File: src/rtl/cpu_types_pkg.sv
// rtl/cpu_types_pkg.sv - shared types and constants for the fetch stage
// Purpose: word type, fetch FSM states, next-pc select codes, pc step and
//          an alignment helper used by the fetch unit and its pc register.
// Ports:   none (package)
package cpu_types_pkg;

  typedef logic [31:0] word_t;

  typedef enum logic [1:0] {
    RUN  = 2'd0,
    PEND = 2'd1,
    HALT = 2'd2
  } fetch_state_t;

  // Next-pc source chosen by the FSM each cycle.
  typedef enum logic [1:0] {
    PC_HOLD  = 2'd0,
    PC_SEQ   = 2'd1,
    PC_REDIR = 2'd2,
    PC_PEND  = 2'd3
  } pc_sel_t;

  localparam word_t PC_STEP = 32'd4;

  // Instruction addresses are word aligned; the low two bits are dropped.
  function automatic word_t align_pc(word_t addr);
    return addr & ~word_t'(32'h3);
  endfunction

endpackage

File: src/rtl/fetch_unit_if.sv
// rtl/fetch_unit_if.sv - fetch stage bus: imem port, control inputs, IF/ID outputs
// Purpose: bundles the instruction-memory handshake, hazard/redirect/halt
//          controls and the IF/ID-facing outputs of the fetch unit.
// Modports: master = fetch unit side, slave = memory/pipeline side.
interface fetch_unit_if;

  logic                      ihit;
  cpu_types_pkg::word_t      imemload;
  logic                      imemREN;
  cpu_types_pkg::word_t      imemaddr;
  logic                      stall;
  logic                      redirect;
  cpu_types_pkg::word_t      redirect_pc;
  logic                      halt;
  cpu_types_pkg::word_t      instr;
  cpu_types_pkg::word_t      pcp4;
  logic                      fetch_valid;
  logic                      flush;
  logic                      halted;

  modport master (
    input  ihit, imemload, stall, redirect, redirect_pc, halt,
    output imemREN, imemaddr, instr, pcp4, fetch_valid, flush, halted
  );

  modport slave (
    output ihit, imemload, stall, redirect, redirect_pc, halt,
    input  imemREN, imemaddr, instr, pcp4, fetch_valid, flush, halted
  );

endinterface

File: src/rtl/fetch_pc_reg.sv
// rtl/fetch_pc_reg.sv - program counter and pending-redirect registers
// Purpose: holds pc and pend_pc and applies the next-pc select from the FSM.
// Ports:   clk, rst_n (async active-low), pc_sel (next-pc source),
//          pend_load (capture redirect_pc into pend_pc), redirect_pc,
//          pc / pend_pc (current register values).
module fetch_pc_reg
  import cpu_types_pkg::*;
#(
  parameter word_t PC_INIT = 32'h0000_0000
) (
  input  logic    clk,
  input  logic    rst_n,
  input  pc_sel_t pc_sel,
  input  logic    pend_load,
  input  word_t   redirect_pc,
  output word_t   pc,
  output word_t   pend_pc
);

  word_t pc_d, pc_q;
  word_t pend_pc_d, pend_pc_q;

  always_comb begin
    pc_d      = pc_q;
    pend_pc_d = pend_pc_q;
    case (pc_sel)
      PC_SEQ:   pc_d = pc_q + PC_STEP;   // wraps naturally at 2^32
      PC_REDIR: pc_d = align_pc(redirect_pc);
      PC_PEND:  pc_d = pend_pc_q;
      default:  pc_d = pc_q;
    endcase
    if (pend_load) pend_pc_d = align_pc(redirect_pc);
  end

  always_ff @(posedge clk or negedge rst_n) begin
    if (!rst_n) begin
      pc_q      <= align_pc(PC_INIT);
      pend_pc_q <= '0;
    end else begin
      pc_q      <= pc_d;
      pend_pc_q <= pend_pc_d;
    end
  end

  assign pc      = pc_q;
  assign pend_pc = pend_pc_q;

endmodule

File: src/rtl/fetch_unit.sv
// rtl/fetch_unit.sv - instruction fetch stage with redirect, stall and halt
// Purpose: RUN/PEND/HALT FSM driving the pc register, imem read request and
//          IF/ID qualifiers (fetch_valid, flush, halted).
// Ports:   CLK, nRST (async active-low), fif (fetch_unit_if.master).
module fetch_unit
  import cpu_types_pkg::*;
#(
  parameter word_t PC_INIT = 32'h0000_0000
) (
  input  logic          CLK,
  input  logic          nRST,
  fetch_unit_if.master  fif
);

  fetch_state_t state_d, state_q;
  pc_sel_t      pc_sel;
  logic         pend_load;
  logic         flush;
  word_t        pc;
  word_t        pend_pc;

  fetch_pc_reg #(.PC_INIT(PC_INIT)) u_pc_reg (
    .clk         (CLK),
    .rst_n       (nRST),
    .pc_sel      (pc_sel),
    .pend_load   (pend_load),
    .redirect_pc (fif.redirect_pc),
    .pc          (pc),
    .pend_pc     (pend_pc)
  );

  always_ff @(posedge CLK or negedge nRST) begin
    if (!nRST) state_q <= RUN;
    else       state_q <= state_d;
  end

  always_comb begin
    state_d   = state_q;
    pc_sel    = PC_HOLD;
    pend_load = 1'b0;
    flush     = 1'b0;
    case (state_q)
      RUN: begin
        flush = fif.redirect;
        if (fif.halt) begin
          state_d = HALT;
        end else if (fif.redirect) begin
          if (fif.ihit) begin
            pc_sel = PC_REDIR;
          end else begin
            // The outstanding read cannot be cancelled: park the target
            // and wait for the stale word to come back.
            pend_load = 1'b1;
            state_d   = PEND;
          end
        end else if (fif.ihit && !fif.stall) begin
          pc_sel = PC_SEQ;
        end
      end
      PEND: begin
        // Every word returned while pending is wrong-path.
        flush = 1'b1;
        if (fif.halt) begin
          state_d = HALT;
        end else if (fif.redirect) begin
          // The newest target always wins, even on the releasing hit.
          if (fif.ihit) begin
            pc_sel  = PC_REDIR;
            state_d = RUN;
          end else begin
            pend_load = 1'b1;
          end
        end else if (fif.ihit) begin
          pc_sel  = PC_PEND;
          state_d = RUN;
        end
      end
      HALT: begin
        state_d = HALT;
      end
      default: begin
        state_d = RUN;
      end
    endcase
  end

  assign fif.imemREN     = (state_q != HALT);
  assign fif.imemaddr    = pc;
  assign fif.pcp4        = pc + PC_STEP;
  assign fif.instr       = fif.imemload;
  assign fif.fetch_valid = fif.ihit && (state_q != HALT);
  assign fif.flush       = flush;
  assign fif.halted      = (state_q == HALT);

  // pend_pc is consumed inside the register block; keep it observable here.
  logic unused_pend;
  assign unused_pend = ^pend_pc;

endmodule

File: src/flat_wrapper.sv
// flat-port wrapper written by rule: the top's interface ports become plain ports
module fetch_unit_flat import cpu_types_pkg::*;
#(
  parameter word_t PC_INIT = 32'h0000_0000
)
  (CLK, nRST, fif_ihit, fif_imemload, fif_stall, fif_redirect, fif_redirect_pc, fif_halt, fif_imemREN, fif_imemaddr, fif_instr, fif_pcp4, fif_fetch_valid, fif_flush, fif_halted);
  fetch_unit_if fif_i ();
  input  logic CLK;
  input  logic nRST;
  input wire logic [$bits(fif_i.ihit)-1:0] fif_ihit;
  input wire logic [$bits(fif_i.imemload)-1:0] fif_imemload;
  input wire logic [$bits(fif_i.stall)-1:0] fif_stall;
  input wire logic [$bits(fif_i.redirect)-1:0] fif_redirect;
  input wire logic [$bits(fif_i.redirect_pc)-1:0] fif_redirect_pc;
  input wire logic [$bits(fif_i.halt)-1:0] fif_halt;
  output wire logic [$bits(fif_i.imemREN)-1:0] fif_imemREN;
  output wire logic [$bits(fif_i.imemaddr)-1:0] fif_imemaddr;
  output wire logic [$bits(fif_i.instr)-1:0] fif_instr;
  output wire logic [$bits(fif_i.pcp4)-1:0] fif_pcp4;
  output wire logic [$bits(fif_i.fetch_valid)-1:0] fif_fetch_valid;
  output wire logic [$bits(fif_i.flush)-1:0] fif_flush;
  output wire logic [$bits(fif_i.halted)-1:0] fif_halted;
  assign fif_i.ihit = fif_ihit;
  assign fif_i.imemload = fif_imemload;
  assign fif_i.stall = fif_stall;
  assign fif_i.redirect = fif_redirect;
  assign fif_i.redirect_pc = fif_redirect_pc;
  assign fif_i.halt = fif_halt;
  assign fif_imemREN = fif_i.imemREN;
  assign fif_imemaddr = fif_i.imemaddr;
  assign fif_instr = fif_i.instr;
  assign fif_pcp4 = fif_i.pcp4;
  assign fif_fetch_valid = fif_i.fetch_valid;
  assign fif_flush = fif_i.flush;
  assign fif_halted = fif_i.halted;
  fetch_unit #(.PC_INIT(PC_INIT)) u_core (.CLK(CLK), .nRST(nRST), .fif(fif_i));
endmodule
File: config.mk
export PLATFORM = ihp-sg13g2
export DESIGN_NAME = fetch_unit_flat
export DESIGN_NICKNAME = d
export VERILOG_FILES = /design/src/rtl/cpu_types_pkg.sv /design/src/rtl/fetch_unit_if.sv /design/src/rtl/fetch_pc_reg.sv /design/src/rtl/fetch_unit.sv /design/src/flat_wrapper.sv
export SDC_FILE = /design/constraint.sdc
export NUM_CORES = 1
export LEC_CHECK = 0
export ABC_CLOCK_PERIOD_IN_PS = 1620
export CAP_MARGIN = 40
export CORE_UTILIZATION = 50
export CTS_CLUSTER_SIZE = 5
export DETAILED_ROUTE_END_ITERATION = 10
export DONT_BUFFER_PORTS = 1
export HOLD_SLACK_MARGIN = 0.1
export PLACE_DENSITY = 0.77
export SYNTH_ARGS = -nofsm -noshare
export SYNTH_HDL_FRONTEND = slang
export SYNTH_SLANG_ARGS = --single-unit
File: constraint.sdc
create_clock -name CLK -period 1.62 [get_ports CLK]
set_input_delay 0.486 -clock CLK [delete_from_list [all_inputs] [get_ports CLK]]
set_output_delay 0.486 -clock CLK [all_outputs]
set_load 0.01 [all_outputs]
==> results of run 1 <==
-- placed cells by master, fill, tap and decap left out, types with 2 or more instances in the layout --
cell type / netlist / final
tielo: 1 / 4
nor3_2: 2 / 2
xor2_1: 13 / 13
xnor2_1: 16 / 16
or2_1: 3 / 3
and3_1: 5 / 5
nand2b_1: 11 / 11
nor2b_1: 6 / 6
nand2_1: 27 / 22
dfrbpq_2: 0 / 4
and2_1: 7 / 6
nand3_1: 23 / 23
buf_2: 10 / 31
nor3_1: 4 / 4
buf_1: 57 / 95
a22oi_1: 20 / 20
nor4_1: 3 / 2
a21o_1: 15 / 15
buf_4: 4 / 7
mux2_1: 29 / 29
buf_8: 3 / 23
inv_1: 25 / 19
nor2_1: 34 / 33
a21oi_1: 22 / 22
inv_2: 0 / 8
o21ai_1: 26 / 26
dfrbpq_1: 62 / 58
nand2_2: 0 / 5
a221oi_1: 23 / 23
nand4_1: 12 / 12
nor4_2: 3 / 4
-- power groups by stage --
| stage | registers, µW | clock network, µW | logic [µW] |
|---|---|---|---|
| 2_1_floorplan | 3430 | 0 | 1230 |
| 5_1_grt | 3450 | 1260 | 2390 |
| 3_3_place_gp | 3370 | 0 | 1760 |
| 4_1_cts | 3380 | 1200 | 2060 |
| 3_5_place_dp | 3400 | 0 | 1810 |
| 6_report | 3390 | 1190 | 2180 |
-- cell type report --
| cell class | instances | share of cell area (%) |
|---|---|---|
| clock inverters | 2 | 0.130 |
| repair buffers | 140 | 15.2 |
| multi-input cells | 308 | 41.5 |
| flip-flops and latches | 62 | 36.4 |
| tie cells | 4 | 0.347 |
| inverters | 25 | 1.80 |
| clock buffers | 17 | 4.68 |
-- state kept, by name (all words and copies together), names as in the netlist --
| signal | count |
|---|---|
| u_core.state_q | 2 |
| u_core.u_pc_reg.pc | 30 |
| u_core.u_pc_reg.pend_pc | 30 |
-- cells by family after synthesis --
group	Yosys count
simple gates	144
flops	62
other cells	1
mux	29
compound gates	106
xor+xnor	29
buf+inv	99
-- critical path: cells and delay by family (launching register included) --
| family | cells | cell delay, ps |
|---|---|---|
| buffers and inverters | 3 | 310 |
| and+or+nand+nor | 3 | 480 |
| xor gates and xnor gates | 1 | 150 |
| DFF | 1 | 190 |
-- stage by stage --
| stage | worst slack (ps) | power, µW | util [%] |
|---|---|---|---|
| floorplan | 27.4 | 4660 | - |
| global placement | -15.1 | 5130 | 52.1 |
| detailed placement | -18.4 | 5200 | 52.1 |
| CTS | -324 | 6640 | 58.4 |
| global route | -487 | 7090 | 59.5 |
| finish | -336 | 6760 | 59.5 |
-- repair_timing --
item / 4_1_cts / 5_1_grt
hold buffers: 0 / 0
endpoints found under the setup margin: 26 / 27
gates resized for setup: 33 / 18
pin swaps: 28 / 20
setup buffers: 47 / 19
-- layer usage --
layer	track usage, %	up-vias
Metal1	-	1841
Metal4	0.814	2
Metal5	0	-
Metal3	14.5	230
Metal2	25.5	1846
-- how the worst max path moves through the flow --
stage	cells past startpoint	endpoint	slack (ps)	start
floorplan	6	fif_pcp4[21]	30	u_core.u_pc_reg.pc[7]
global placement	7	fif_pcp4[26]	-20	u_core.u_pc_reg.pc[4]
detailed placement	7	fif_pcp4[26]	-20	u_core.u_pc_reg.pc[4]
CTS	7	fif_pcp4[29]	-320	u_core.u_pc_reg.pc[7]
global route	7	fif_pcp4[29]	-490	u_core.u_pc_reg.pc[7]
finish	7	fif_pcp4[29]	-340	u_core.u_pc_reg.pc[7]
==> flow_summary.ini, run 1 <==
[global_route]
grt-ovfl-total = 0
grt_antenna_before_repair = 0
grt_pass1_vias = 3795
grt_usage_pct = 9.87
grt_max_degree = 63
grt_pass1_wl_um = 26500

[drt]
dr_wl_metal4_um = 1300
drc_errors = 0
maxUsedRoutingLayer = Metal5
wl_um = 17900
metal3_length_um = 7510
metal2_length_um = 9130
drtIter0Drc = 497
drt-vias-per-instance = 7.02
wl_per_cell_um = 32.2
final_antenna_net_count = 0
vias = 3919
dr.pass1.iters = 4

[clock_tree]
cts_tree = built
cts_buffers = 17
ctsRootBufferMaster = buf_4
clock_latency_ps = 340
cts.sinks = 62
cts.path.max_buffers = 2
cts_max_level = 4
clkTransAtPathRegs_ps = 30

[placed_design]
io_buffers = 0
placedCellCount = 483
dp_hpwl_um = 12900
place_congestion = 0.515
placed_area_um2 = 7320

[critical_path]
crit_type = flip-flop to primary output
reg2reg_depth = 10
crit_path_end_kind = primary output
r2r_slack_ps = 20
path_common_cell = nand4_1
slowest_stage = nor4_2
reg2reg_to = u_core.u_pc_reg.pc[31]
worstPathMaxFanout = 4
cp.required_ps = 1130
r2r-start = u_core.u_pc_reg.pc[7]
crit_path_max_incr_delay_ps = 220
path_cells = nand4_1 -> buf_2 -> nor4_2 -> buf_1 -> nand4_1 -> xor2_1 -> inv_2
crit_arrival_ps = 1470
startpoint_type = flip-flop

[cells_and_area]
postLayoutCellArea_um2 = 8370
regArea_um2 = 3040
multi_input_area_um2 = 3470
fill_cells = 710
drive_gt1_share_pct = 15.8
n_antenna_cell = 0
area_growth_pct = 15.4
fin_cells = 558
nets = 628

[pwr]
p_sw_share_pct = 29.6
leakage_uw = 0.414
p_sw_uw = 2000
seqPwrFrac_pct = 50.2
p_clk_share_pct = 17.6
power.density_nw_per_um2 = 807
internal_power_uw = 4760
p_comb_share_pct = 32.2
peakVddDrop_v = 0.0115

[timing]
slew_violations = 0
hold_viol = 0
skew_ps = 6.66
rsz0062_at_grt = true
relSlewSlack_pct = 90.1
whs_ps = 204
worstMarginPinSlew_ps = 249
setup_ws_ps = -336
setup_tns_ps = -5840
drv_fanout = 1
final.min_clock_period_ps = 1960
fin_crit_sh_pct = 121
fmax_ghz = 0.511
setup_viol_count_final = 25

[min_path]
hp-class = input port to flip-flop
min-delay-start = fif_ihit
hold_end = u_core.state_q[0]
hold_depth = 1

[logic_synthesis]
synth_comb_area_leader = simple AND/OR/NAND/NOR gates
synthMostInstantiatedCell = dfrbpq_1
postSynthCellCount = 470
yosys_warnings = 1
muxShareOfSynthArea_pct = 7.25
syn_area_per_cell_um2 = 15.4
synth_top_area_share_pct = 41.9
ys_ff_latch = 62
synthSimpleGateAreaFrac_pct = 18.1
synth-compound-area-share_pct = 16.2
yosysUniqueCellTypes = 32
synth_top_cells_by_count = dfrbpq_1 (62), buf_1 (57), nor2_1 (34)
synth_top_cell_by_area = dfrbpq_1
netlist_area_um2 = 7250
seq_area_frac_synth_pct = 41.9
synth_ff_type = dfrbpq_1
synth_xor_area_share_pct = 5.80
synthTopCellsByArea = dfrbpq_1 (42%), mux2_1 (7.3%), buf_1 (5.7%)

[floorplanning]
dieWidth_um = 155
io_pins = 170
taps = 0
dieArea_um2 = 24200
start_util_pct = 51.6
std_cell_rows = 31
die_h_um = 155
core_um2 = 14100

[outcome]
violations = fanout limit, setup timing
status = complete, but fails checks

[flow_run]
maxCapViolCount = 0
No activity file was read; power rests on OpenSTA's default activity.
==> inputs of run 2 (changes only) <==
--- a/config.mk
+++ b/config.mk
@@ -6,13 +6,13 @@
 export NUM_CORES = 1
 export LEC_CHECK = 0
 export ABC_CLOCK_PERIOD_IN_PS = 1620
+export BUFFER_PORTS_ARGS = -buffer_cell sg13g2_buf_2
 export CAP_MARGIN = 40
 export CORE_UTILIZATION = 50
 export CTS_CLUSTER_SIZE = 5
 export DETAILED_ROUTE_END_ITERATION = 10
-export DONT_BUFFER_PORTS = 1
 export HOLD_SLACK_MARGIN = 0.1
-export PLACE_DENSITY = 0.77
+export PLACE_DENSITY = 0.91
 export SYNTH_ARGS = -nofsm -noshare
 export SYNTH_HDL_FRONTEND = slang
 export SYNTH_SLANG_ARGS = --single-unit
==> run 2 against run 1 <==
Setup slack got worse by 180 ps. Utilization increased by 7.2 points. Hold slack improved by 79 ps. Combinational power increased by 22%. Global-route usage increased by 0.82 points. The run still ends with fanout limit, setup timing unresolved. Maximum frequency decreased by 8.3%. Clock power about the same. Critical path depth increased by 2. Clock skew about the same. Highest routed layer unchanged. Sequential share of layout area decreased by 3.9 points. Sequential power about the same. Wire length increased by 10%.
==> flow_summary.ini, run 2 (synthesized netlist as in run 1, its figures left out) <==
[outcome]
status = complete, but fails checks
violations = fanout limit, setup timing

[critical_path]
reg2reg_to = u_core.u_pc_reg.pc[29]
worstPathMaxFanout = 3
reg2reg_depth = 9
crit_end = fif_pcp4[26]
cp.required_ps = 1130
crit_path_end_kind = primary output
startpoint_type = flip-flop
crit_type = flip-flop to primary output
r2r_slack_ps = 40
critPathLaunch = u_core.u_pc_reg.pc[10]
r2r-start = u_core.u_pc_reg.pc[10]
crit_arrival_ps = 1650

[clock_tree]
clock_latency_ps = 340
clkTransAtPathRegs_ps = 30
cts_buffers = 17
ctsRootBufferMaster = buf_4
cts_tree = built
cts.path.max_buffers = 2
cts_max_level = 4
cts.sinks = 62

[drt]
wl_um = 19800
drc_errors = 0
wl_per_cell_um = 29.7
dr.pass1.iters = 4
drt-vias-per-instance = 6.69
drtIter0Drc = 576
final_antenna_net_count = 0
vias = 4452

[floorplanning]
taps = 0
std_cell_rows = 31
start_util_pct = 51.6
die_h_um = 155
io_pins = 170
core_um2 = 14100
dieArea_um2 = 24200
dieWidth_um = 155

[timing]
setup_tns_ps = -9180
rsz0062_at_grt = true
fmax_ghz = 0.469
worstMarginPinSlew_ps = 241
skew_ps = 6.85
setup_ws_ps = -513
whs_ps = 283
relSlewSlack_pct = 90.4
drv_fanout = 1
hold_viol = 0
fin_crit_sh_pct = 132
slew_violations = 0
setup_viol_count_final = 25
final.min_clock_period_ps = 2130

[placed_design]
io_buffers = 99
placed_area_um2 = 8440
dp_hpwl_um = 14000
place_congestion = 0.537

[pwr]
peakVddDrop_v = 0.0119
p_total_uw = 7230
power.density_nw_per_um2 = 771
leakage_uw = 0.368

[min_path]
min-delay-start = u_core.u_pc_reg.pend_pc[30]
hp-class = flip-flop to flip-flop
hold_depth = 2

[global_route]
grt_pass1_vias = 4232
grt_usage_pct = 10.7
grt_pass1_wl_um = 29100
grt_antenna_before_repair = 0
grt-ovfl-total = 0
grt_max_degree = 17

[cells_and_area]
layout_common_cells = buf_2 (127), buf_1 (101), dfrbpq_1 (56), nor2_1 (32), mux2_1 (29)
final_common_cell = buf_2
fill_cells = 657
drive_gt1_share_pct = 27.4
area_growth_pct = 29.3
postLayoutCellArea_um2 = 9380
n_antenna_cell = 0
nets = 735
multi_input_area_um2 = 3470
regArea_um2 = 3050

[flow_run]
maxCapViolCount = 0
==> run 2: changes by cell type in the layout (fill, tap and decap cells not counted), sizes merged <==
| cell | previous run | this run |
|---|---|---|
| buf | 157 | 264 |
==> run 2: worst min-delay path by stage <==
stage and to:
6_report u_core.u_pc_reg.pend_pc[30], 3_3_place_gp u_core.u_pc_reg.pend_pc[30], 4_1_cts u_core.u_pc_reg.pend_pc[30], 5_1_grt u_core.state_q[0], 3_5_place_dp u_core.u_pc_reg.pend_pc[30], 2_1_floorplan u_core.u_pc_reg.pend_pc[30]
==> run 2: cell type report <==
class / instances / share of cell area [%]
inverter: 25 / 1.45
tie: 4 / 0.309
multi-input combinational: 308 / 37.0
timing repair buffer: 247 / 24.4
clock inverter: 2 / 0.116
clock buffer: 17 / 4.18
sequential: 62 / 32.5
==> run 2: worst max-delay path, cell delays in order (launching register included) <==
cell and delay (ps):
dfrbpq_2 190, nand4_1 160, buf_2 130, buf_2 90, nor4_2 200, buf_1 130
nand4_1 80, buf_2 110, xnor2_1 110, buf_2 120
==> run 2: routing by layer <==
layer / vias up / track usage [%] / wire length [µm]
Metal2: 2031 / 28.2 / 9720
Metal4: 5 / 0.889 / 2050
Metal5: - / 0 / 35
Metal3: 360 / 15.3 / 7970
Metal1: 2056 / - / -
==> run 2: power by group <==
| group | internal, µW | switching (µW) | total (µW) |
|---|---|---|---|
| clock | 747 | 429 | 1180 |
| combinational | 1290 | 1360 | 2650 |
| sequential | 3050 | 362 | 3410 |
==> run 2: stage by stage <==
| step | setup WS, ps | util [%] | std cells |
|---|---|---|---|
| finish | -513 | 66.7 | 665 |
| floorplan | 27.4 | - | 473 |
| global route | -661 | 66.7 | 665 |
| detailed placement | -97.0 | 60.0 | 604 |
| global placement | -78.4 | 60.0 | 604 |
| CTS | -452 | 65.2 | 652 |
==> run 2: what timing repair did <==
item,4_1_cts,5_1_grt
resized for setup,19,29
pin swaps,19,22
setup buffers,31,26
hold buffers,0,0
endpoints found under the hold margin,0,0
endpoints found under the setup margin,26,36
==> inputs of run 3 (changes only) <==
==> constraint.sdc (replaced) <==
create_clock -name CLK -period 1.62 [get_ports CLK]
set_input_delay 0.162 -clock CLK [delete_from_list [all_inputs] [get_ports CLK]]
set_output_delay 0.162 -clock CLK [all_outputs]
set_load 0.01 [all_outputs]
==> run 3 against run 2 <==
The run still ends with fanout limit, setup timing unresolved. Register-to-register slack got worse by 90 ps. Wire length increased by 0.48%. Final cell count increased by 2.3%. Critical endpoint is now fif_pcp4[25]. Largest cell class unchanged.
==> flow_summary.ini, run 3 (synthesized netlist as in run 1, its figures left out) <==
[timing]
fin_crit_sh_pct = 113
rsz0062_at_grt = true
hold_viol = 0
skew_ps = 3.19
relSlewSlack_pct = 89.4
slew_violations = 0
worstMarginPinSlew_ps = 265
setup_viol_count_final = 20
final.min_clock_period_ps = 1830
fmax_ghz = 0.547
drv_fanout = 1
setup_ws_ps = -208

[critical_path]
crit_path_max_incr_delay_ps = 300
crit_family = simple AND/OR/NAND/NOR gates
path_cells = nand3_1 -> nor4_2 -> buf_1 -> nand3_1 -> xnor2_1 -> buf_2
cp_num_cells = 6
cp.required_ps = 1460
reg2reg_to = u_core.u_pc_reg.pc[19]
r2r-start = u_core.u_pc_reg.pc[3]
r2r_slack_ps = -50
crit_type = flip-flop to primary output
crit_buf_inv = 2
slowest_stage = nor4_2
critPathLaunch = u_core.u_pc_reg.pc[21]
crit_end = fif_pcp4[25]
startpoint_type = flip-flop
worstPathMaxFanout = 7
crit_path_end_kind = primary output
reg2reg_depth = 16
crit_arrival_ps = 1670
path_common_cell = nand3_1

[clock_tree]
clkTransAtPathRegs_ps = 30
cts_tree = built
cts_buffers = 17
cts_max_level = 4
cts.path.max_buffers = 2
clock_latency_ps = 330
ctsRootBufferMaster = buf_4
cts.sinks = 62

[global_route]
grt-ovfl-total = 0
grt_antenna_before_repair = 0
grt_pass1_vias = 4199
grt_pass1_wl_um = 28300
grt_usage_pct = 10.3
grt_max_degree = 17

[cells_and_area]
area_growth_pct = 33.5
regArea_um2 = 3050
n_antenna_cell = 0
multi_input_area_um2 = 3470
final_common_cell = buf_2
nets = 750
fill_cells = 604
drive_gt1_share_pct = 25.4
layout_common_cells = buf_2 (120), buf_1 (95), dfrbpq_1 (53), dlygate4sd3_1 (34), nor2_1 (32)

[floorplanning]
dieArea_um2 = 24200
core_um2 = 14100
std_cell_rows = 31
die_h_um = 155
dieWidth_um = 155
io_pins = 170
taps = 0
start_util_pct = 51.6

[outcome]
status = complete, but fails checks
violations = fanout limit, setup timing

[pwr]
power.density_nw_per_um2 = 747
peakVddDrop_v = 0.0120
leakage_uw = 0.362
p_total_uw = 7230

[drt]
wl_um = 19900
metal2_length_um = 9540
wl_per_cell_um = 29.2
dr_wl_metal4_um = 2240
vias = 4550
drtIter0Drc = 498
dr.pass1.iters = 5
final_antenna_net_count = 0
drc_errors = 0
metal3_length_um = 8100
drt-vias-per-instance = 6.69

[flow_run]
maxCapViolCount = 0

[placed_design]
io_buffers = 99
place_congestion = 0.536
pre_cts_ws_ps = 0.0820
dp_hpwl_um = 13900

[min_path]
hp-class = input port to flip-flop
==> run 3: per-stage QoR <==
step,cell area [µm²],TNS [ps],util (%),std cells,hold slack [ps]
finish,9680,-1360,68.9,680,126
global route,9680,-4460,68.9,680,107
CTS,9300,-211,66.1,650,106
detailed placement,8050,0,57.2,566,286
global placement,8050,0,57.2,566,275
floorplan,7280,0,-,473,221
==> run 3: worst min-delay path by stage <==
stage	slack, ps	cells after the start	start	to
after floorplan	220	1	fif_ihit	u_core.state_q[0]
after global placement	270	2	u_core.u_pc_reg.pend_pc[30]	u_core.u_pc_reg.pend_pc[30]
after detailed placement	290	2	u_core.u_pc_reg.pend_pc[30]	u_core.u_pc_reg.pend_pc[30]
after global routing	110	4	fif_redirect	u_core.u_pc_reg.pc[29]
after CTS	110	4	fif_redirect	u_core.u_pc_reg.pc[29]
final	130	4	fif_redirect	u_core.u_pc_reg.pc[29]
==> run 3: final cells by class <==
cell class | count | area share [%]
clock inverter | 2 | 0.112
timing repair buffer | 262 | 26.8
sequential | 62 | 31.5
multi-input combinational | 308 | 35.8
inverter | 25 | 1.41
tie | 4 | 0.300
clock buffer | 17 | 4.05
==> run 3: worst register-to-register path, delay by kind of cell (launching register included) <==
family                 cells  stage delay [ps]
buffers and inverters     11              910
AOI/OAI and AO/OA          1               70
and+or+nand+nor            4              390
DFF                        1              190
==> run 3: report_power, final <==
group,switching [µW],total [µW],internal [µW]
registers,423,3480,3050
clock network,423,1170,747
logic,1310,2590,1270
total,2160,7230,5070
==> run 3: routing by layer <==
layer,vias to the layer above,GRT usage (%)
Metal1,2085,-
Metal2,2079,26.4
Metal3,384,15.5
Metal4,2,0.454
Metal5,-,0
==> run 3: timing repair <==
action                                  in CTS  in global routing
setup buffers                               31                 31
endpoints found under the setup margin      24                 25
hold buffers                                34                  0
pin swaps                                   14                 16
resized for setup                           14                 37
hold endpoints to repair                    46                  0
